$ cat src/rtl/vga_pkg.sv
// Shared constants and FSM encoding for the VGA pixel-plot arbiter.
// Coordinate widths match the vga_adapter's 160x120 frame.
package vga_pkg;

    localparam int XMAX_DEF = 159;
    localparam int YMAX_DEF = 119;

    localparam int XW = 8;
    localparam int YW = 7;
    localparam int CW = 3;
    localparam int IW = 2;

    typedef enum logic {
        IDLE   = 1'b0,
        LOCKED = 1'b1
    } state_t;

endpackage

$ cat src/rtl/vga_plot_arbiter_rr_pick.sv
// Combinational round-robin selector: first valid index at or after i_ptr.
module rr_pick
    import vga_pkg::*;
#(
    parameter int NREQ = 3
)
(
    input  logic [NREQ-1:0] i_valid,
    input  logic [IW-1:0]   i_ptr,
    output logic [IW-1:0]   o_idx,
    output logic            o_found
);

    logic [IW-1:0] w_j;

    // Walk the search order backwards so the nearest candidate wins last.
    always_comb begin
        o_idx   = '0;
        o_found = 1'b0;
        w_j     = '0;
        for (int k = NREQ - 1; k >= 0; k--) begin
            w_j = IW'((int'(i_ptr) + k) % NREQ);
            if (i_valid[w_j]) begin
                o_idx   = w_j;
                o_found = 1'b1;
            end
        end
    end

endmodule

$ cat src/rtl/vga_plot_arbiter.sv
// Locks one pixel requester per primitive and forwards its pixels to the vga_adapter.
// Define VGA_ARB_CLIP_EN to drop and count pixels outside 0..XMAX / 0..YMAX.
module vga_plot_arbiter
    import vga_pkg::*;
#(
    parameter int NREQ = 3,
    parameter int XMAX = XMAX_DEF,
    parameter int YMAX = YMAX_DEF
)
(
    input  logic               CLOCK_50,
    input  logic               Reset,
    input  logic [NREQ-1:0]    req_valid,
    input  logic [NREQ-1:0]    req_last,
    input  logic [XW*NREQ-1:0] req_x,
    input  logic [YW*NREQ-1:0] req_y,
    input  logic [CW*NREQ-1:0] req_colour,
    output logic [NREQ-1:0]    req_ready,
    output logic [XW-1:0]      vga_x,
    output logic [YW-1:0]      vga_y,
    output logic [CW-1:0]      vga_colour,
    output logic               vga_plot,
    output logic [IW-1:0]      owner,
    output logic               busy,
    output logic [7:0]         clip_count
);

    state_t        r_state;
    state_t        w_next;
    logic [IW-1:0] r_rr_ptr;
    logic [IW-1:0] r_owner;

    logic [IW-1:0] w_win;
    logic          w_found;

    logic          w_valid;
    logic          w_last;
    logic [XW-1:0] w_x;
    logic [YW-1:0] w_y;
    logic [CW-1:0] w_c;
    logic          w_acc;
    logic          w_clip;

    logic [XW-1:0] r_vga_x;
    logic [YW-1:0] r_vga_y;
    logic [CW-1:0] r_vga_c;
    logic          r_vga_plot;

    rr_pick #(.NREQ(NREQ)) u_pick (
        .i_valid (req_valid),
        .i_ptr   (r_rr_ptr),
        .o_idx   (w_win),
        .o_found (w_found)
    );

    // Only the grant holder's request lines are ever looked at.
    always_comb begin
        w_valid = 1'b0;
        w_last  = 1'b0;
        w_x     = '0;
        w_y     = '0;
        w_c     = '0;
        for (int i = 0; i < NREQ; i++) begin
            if (r_owner == IW'(i)) begin
                w_valid = req_valid[i];
                w_last  = req_last[i];
                w_x     = req_x[XW*i +: XW];
                w_y     = req_y[YW*i +: YW];
                w_c     = req_colour[CW*i +: CW];
            end
        end
    end

    assign w_acc = (r_state == LOCKED) && w_valid;

    always_ff @(posedge CLOCK_50 or negedge Reset) begin
        if (!Reset) begin
            r_state <= IDLE;
        end else begin
            r_state <= w_next;
        end
    end

    always_comb begin
        w_next = r_state;
        unique case (r_state)
            IDLE:    if (w_found)         w_next = LOCKED;
            LOCKED:  if (w_acc && w_last) w_next = IDLE;
            default: w_next = IDLE;
        endcase
    end

    always_comb begin
        req_ready = '0;
        busy      = (r_state == LOCKED);
        if (r_state == LOCKED) begin
            req_ready[r_owner] = 1'b1;
        end
    end

    always_ff @(posedge CLOCK_50 or negedge Reset) begin
        if (!Reset) begin
            r_owner  <= '0;
            r_rr_ptr <= '0;
        end else begin
            if (r_state == IDLE && w_found) begin
                r_owner <= w_win;
            end
            if (w_acc && w_last) begin
                r_rr_ptr <= (r_owner == IW'(NREQ - 1)) ? '0 : r_owner + 1'b1;
            end
        end
    end

    always_ff @(posedge CLOCK_50 or negedge Reset) begin
        if (!Reset) begin
            r_vga_x    <= '0;
            r_vga_y    <= '0;
            r_vga_c    <= '0;
            r_vga_plot <= 1'b0;
        end else begin
            r_vga_plot <= w_acc && !w_clip;
            if (w_acc) begin
                r_vga_x <= w_x;
                r_vga_y <= w_y;
                r_vga_c <= w_c;
            end
        end
    end

`ifdef VGA_ARB_CLIP_EN
    localparam logic [XW-1:0] XLIM = XW'(XMAX);
    localparam logic [YW-1:0] YLIM = YW'(YMAX);

    logic [7:0] r_clip_cnt;

    assign w_clip = (w_x > XLIM) || (w_y > YLIM);

    always_ff @(posedge CLOCK_50 or negedge Reset) begin
        if (!Reset) begin
            r_clip_cnt <= '0;
        end else if (w_acc && w_clip && r_clip_cnt != 8'hFF) begin
            r_clip_cnt <= r_clip_cnt + 8'd1;
        end
    end

    assign clip_count = r_clip_cnt;
`else
    assign w_clip     = 1'b0;
    assign clip_count = 8'd0;
`endif

    assign vga_x      = r_vga_x;
    assign vga_y      = r_vga_y;
    assign vga_colour = r_vga_c;
    assign vga_plot   = r_vga_plot;
    assign owner      = r_owner;

endmodule

$ cat config.mk
export PLATFORM = asap7
export DESIGN_NAME = vga_plot_arbiter
export DESIGN_NICKNAME = d
export VERILOG_FILES = /design/src/rtl/vga_pkg.sv /design/src/rtl/vga_plot_arbiter_rr_pick.sv /design/src/rtl/vga_plot_arbiter.sv
export SDC_FILE = /design/constraint.sdc
export NUM_CORES = 1
export LEC_CHECK = 0
export ABC_AREA = 1
export BUFFER_PORTS_ARGS = -buffer_cell BUFx4_ASAP7_75t_R
export CAP_MARGIN = 5
export CORE_UTILIZATION = 48
export CORNER = TC
export CTS_BUF_LIST = BUFx8_ASAP7_75t_R BUFx16f_ASAP7_75t_R
export DETAILED_ROUTE_END_ITERATION = 8
export GPL_TIMING_DRIVEN = 0
export HOLD_SLACK_MARGIN = 5.0
export PLACE_DENSITY = 0.81
export SLEW_MARGIN = 20
export SYNTH_ARGS = -nofsm -noshare
export SYNTH_HDL_FRONTEND = slang
export SYNTH_SLANG_ARGS = --single-unit
export TNS_END_PERCENT = 50
$ cat constraint.sdc
# times in ps, capacitances in fF
create_clock -name CLOCK_50 -period 300 [get_ports CLOCK_50]
set_clock_uncertainty 15 [all_clocks]
set_input_delay 30 -clock CLOCK_50 [delete_from_list [all_inputs] [get_ports CLOCK_50]]
set_output_delay 30 -clock CLOCK_50 [all_outputs]
set_load 10 [all_outputs]
Word level (Yosys, flattened, before mapping) --
Index checks and enable logic that the tools add are counted.
Operators by class: equality and inequality tests 2, bitwise logic cells 1, $add $sub $neg 3, $lt $le $gt $ge 5, div/mod/pow operators 3, shift-type cells 0, muxes and demuxes 34, multipliers 0, reductions and logical operators 5
Operators with widths (count):
- $mod 32x3->32 const B | 2
- $mod 3x3->32 const B | 1
- $mux 8 | 3
- $mux 7 | 3
- $mux 1 | 15
- $lt 2x3->1 const B | 4
- $mux 3 | 4
- $mux 2 | 4
- $bmux 1 s2 | 3
- $logic_and 1x1->1 | 4
- $add 2x1->3 const B | 1
- $add 2x2->3 const B | 1
- $add 2x1->2 const B | 1
- $demux 1 s2 | 1
- $eq 2x1->1 const B | 1
- $eq 2x2->1 const B | 1
- $ge 2x1->1 const B | 1
- $logic_not 2->1 | 1
- $pmux 1 s2 | 1
- $not 1->1 | 1
Storage, ports and cells: flip-flop bits (word level) 24, memories kept 0, output and inout port bits 33, memory bits (writable) 0, bits in read-only memories 0, latch bits 0

Logic depth before layout (Yosys ltp) --
depth in word-level cells 9, mapped depth 7, gate-level depth less buffers 7

By module --
From an unflattened synthesis, not the netlist that was laid out.
Second synthesis, totals: cells, all modules 249, area, all modules 30.603 um^2
Modules (own cells, without submodules):
- vga_plot_arbiter | area an instance 28.212 um^2, cells an instance 224, times used 1
- rr_pick | area an instance 2.391 um^2, cells an instance 25, times used 1

Least setup slack after synthesis --
Ideal clock, no wire load.
kind reg-to-reg, from reg r_owner[0] (netlist: owner[0]), to reg r_vga_y[0] (netlist: vga_y[0]), buffers on the path 2, arrival time 237.0 ps, period minus slack after synthesis 278.1 ps, stages on the path, launching flop included 7, path slack 21.9 ps, setup time 26.1 ps, cells stage by stage DFFASRHQNx1 -> INVx3 -> AND3x1 -> OAI21x1 -> BUFx6f -> BUFx12f -> OAI21x1
On the way: word-level cells in the longest chain between the ends 5, elaborated cells between the ends (all ways) 10, those cells by class 2 x eq/ne; 6 x mux; 2 x reduce/logical
Ends and longest elaborated chain:
- from (decl) | RTL line vga_plot_arbiter.sv:31 | logic [IW-1:0] r_owner;
- from (signal assigned) | RTL line vga_plot_arbiter.sv:107 | r_owner <= w_win;
- $logic_not 2->1 | RTL line vga_plot_arbiter.sv:64 | if (r_owner == IW'(i)) begin
- $mux 1 (3 in series) | RTL line vga_plot_arbiter.sv:64
- $logic_and 1x1->1 | RTL line vga_plot_arbiter.sv:74 | assign w_acc = (r_state == LOCKED) && w_valid;
- to (signal assigned) | RTL line vga_plot_arbiter.sv:125 | r_vga_y <= w_y;
- to (decl) | RTL line vga_plot_arbiter.sv:45 | logic [YW-1:0] r_vga_y;
Several ways; a longest one is shown, not always the timed one. A chain may end at the register's enable or synchronous reset.

Final worst setup path --
from reg r_owner[0] (netlist: owner[0]), to reg r_vga_x[3] (netlist: vga_x[3])
On the way: word-level cells in the longest chain between the ends 5, elaborated cells between the ends (all ways) 10, those cells by class 2 x eq/ne; 6 x mux; 2 x reduce/logical
Ends and longest elaborated chain:
- $logic_not 2->1 | RTL line vga_plot_arbiter.sv:64
- $mux 1 (3 in series) | RTL line vga_plot_arbiter.sv:64
- $logic_and 1x1->1 | RTL line vga_plot_arbiter.sv:74
- to (signal assigned) | RTL line vga_plot_arbiter.sv:124 | r_vga_x <= w_x;
- to (decl) | RTL line vga_plot_arbiter.sv:44 | logic [XW-1:0] r_vga_x;
Several ways; a longest one is shown, not always the timed one.

==> results by group <==
Final layout
  – Core Util, Final: 78.09%
  – Most common cell after layout, fill and taps aside: BUFx4
  – Final nets: 406
  – Layout cell share with drive strength beyond 1: 40.52%
  – Antenna diodes: 0
  – Most frequent cells in the layout: 86 x BUFx4, 35 x BUFx2, 32 x INVx1
  – Post-route insts no fill: 395
  – Fill count: 269
  – Syn-to-layout area delta: 54.25%

STA
  – Least-Margin Pin Slew: 112.6 ps
  – RSZ-0062 raised after global routing: no
  – Final Hold Viols: 0
  – Tcrit/Tclk final: 95.09%
  – Setup violations, final: 0
  – Min Clock Period, post-route: 285.3 ps
  – Fmax: 3505 MHz
  – Total Neg Setup Slack: 0 ps
  – Hold WS: 13.57 ps
  – Worst relative slew slack: 64.82%
  – Slew Limit Fails: 0

Drt
  – Drt drc: 0
  – Wire per inst: 1.610 um
  – Via count: 2,278
  – Antenna Nets Post-Route: 0
  – WL final: 636 um
  – Vias per std cell: 5.767
  – Pre-Repair DR Iteration Count: 2
  – Drt first-iter violations: 25

Yosys
  – Avg Synthesized Cell Area: 0.1302 um^2
  – YS warnings: 1
  – Register bit total from synthesis: 24
  – Distinct cells, synth: 25
  – Mapped Cells: 199
  – Share of the synthesized area in the top cell type: 35.12%
  – Synthesized cell area: 25.91 um^2
  – Synth area leaders: DFFASRHQNx1 35%, OAI21x1 9.9%, NAND2x1 9.5%
  – Sequential fraction of the synthesis area: 35.12%
  – Leading area contributor after synthesis: DFFASRHQNx1

Floorplanning
  – IO Count: 95
  – Site row count: 26
  – Chip width: 9.346 um
  – Starting Density: 50.63%
  – Die Y-Extent: 9.346 um
  – Core Region: 51.18 um^2
  – Die area: 87.35 um^2

Global route
  – Largest net degree at the start of global routing: 25
  – Grt ovf: 0
  – Vias in the first global route: 2,289
  – GRT Resource Usage Total: 9.121%
  – First-pass GRT wire length: 1.027 mm

Placement
  – Final Wtd Congestion: 0.5255
  – Placed insts: 367
  – I/O Buffers: 86
  – HPWL after detailed placement: 508 um

Clock tree
  – Clock Path Buffers: 2
  – Post-CTS sizing: 0
  – H-tree levels: 1
  – Worst skew pair latency: 46 ps
  – Clock Tree Root: BUFx8
  – Clk slew on worst S/H paths: 18 ps
  – Total CTS buffers: 3
  – Clock sink count: 24
  – TritonCTS clock tree: done

Worst setup path
  – CP required: 313 ps
  – WP data arrival: 298 ps
  – CP Capture Type: register
  – Startpoint class of the critical path: register
  – CP max FO: 10
  – CP Class: reg -> reg

Run status
  – Status: completed

Job
  – Max Cap Viol: 0

Worst hold path
  – HP Class: in -> reg

Power
  – VDD IR max: 5.539 mV
  – Pwr Density: 23,870 nW/um^2
  – P_leak: 29.75 nW
  – Total power: 0.9541 mW
path summary, 6_finish.rpt:
kind | start | endpoint | slack, ps | depth (start not counted)
max | owner[0]$_DFFE_PN0P_ | vga_x[3]$_DFFE_PN0P_ | 15 | 5
min | req_y[12] | vga_y[5]$_DFFE_PN0P_ | 14 | 4
max reg2reg | owner[0]$_DFFE_PN0P_ | vga_x[3]$_DFFE_PN0P_ | 15 | 5
min reg2reg | vga_x[0]$_DFFE_PN0P_ | vga_x[0]$_DFFE_PN0P_ | 56 | 3
max in group asynchronous | Reset | owner[1]$_DFFE_PN0P_ | 223 | 3
min in group asynchronous | Reset | vga_colour[2]$_DFFE_PN0P_ | 19 | 3
cells by family after synthesis:
logic type	Yosys count	synth area share, %
buffers and inverters	53	12.55
AO/OA/AOI/OAI	59	29.21
flip-flops	24	35.12
other	2	0.3376
AND/OR/NAND/NOR	60	22.17
XOR/XNOR	1	0.6190
cells in the mapped netlist, drive strengths merged:
cell type and count:
INV 35, NOR2 10, NOR3 4, AOI221 5
OA21 1, DFFASRHQN 24, BUF 18, NAND2 29
AND3 13, OR3 2, TIELO 1, XOR2 1
OA22 1, OAI21 22, NAND3 2, AOI21 16
AO22 12, OAI22 2, TIEHI 1
layer usage:
metal  vias to the layer above  wire length, um  GRT usage (%)
M7                           -                0              0
M5                           0               41          4.112
M2                        1184              238          19.34
M6                           0                0              0
M1                         902                -              -
M4                          43               70          4.173
M3                         149              286          17.21
through the flow:
stage,worst slack [ps],area [um^2]
2_1_floorplan,21.90,27.22
3_3_place_gp,9.931,37.51
3_5_place_dp,8.071,37.51
4_1_cts,13.26,39.96
5_1_grt,6.406,39.96
6_report,14.73,39.96
layout make-up:
class | instances | area [um^2] | share of cell area, %
buffer | 18 | 1.648 | 4.123
clock buffer | 4 | 0.6998 | 1.751
inverter | 35 | 1.604 | 4.013
multi-input combinational | 120 | 13.47 | 33.71
sequential | 24 | 9.098 | 22.77
tap | 52 | 1.516 | 3.794
tie | 32 | 1.400 | 3.502
timing repair buffer | 110 | 10.53 | 26.34
sequential cells by signal, indices dropped and copies added (netlist names):
name / cells
busy: 1
owner: 2
r_rr_ptr: 2
vga_colour: 3
vga_plot: 1
vga_x: 8
vga_y: 7
critical path, cell delays in order, from the launching register on:
cell and delay [ps]:
DFFASRHQNx1 83, BUFx3 40, NOR2x1 47, BUFx3 48, AOI21x1 16, OAI21x1 14
where the power goes:
| part | switching (mW) | internal, mW |
|---|---|---|
| logic | 0.452 | 0.245 |
| clock network | 0.0309 | 0.0453 |
| registers | 0.0239 | 0.157 |
| total | 0.507 | 0.448 |
what timing repair did:
action | in CTS | in global routing
setup buffers | 0 | 0
hold buffers | 24 | 0
hold endpoints to repair | 41 | 0
setup endpoints to repair | 0 | 0
(Power assumes the default switching activity.)
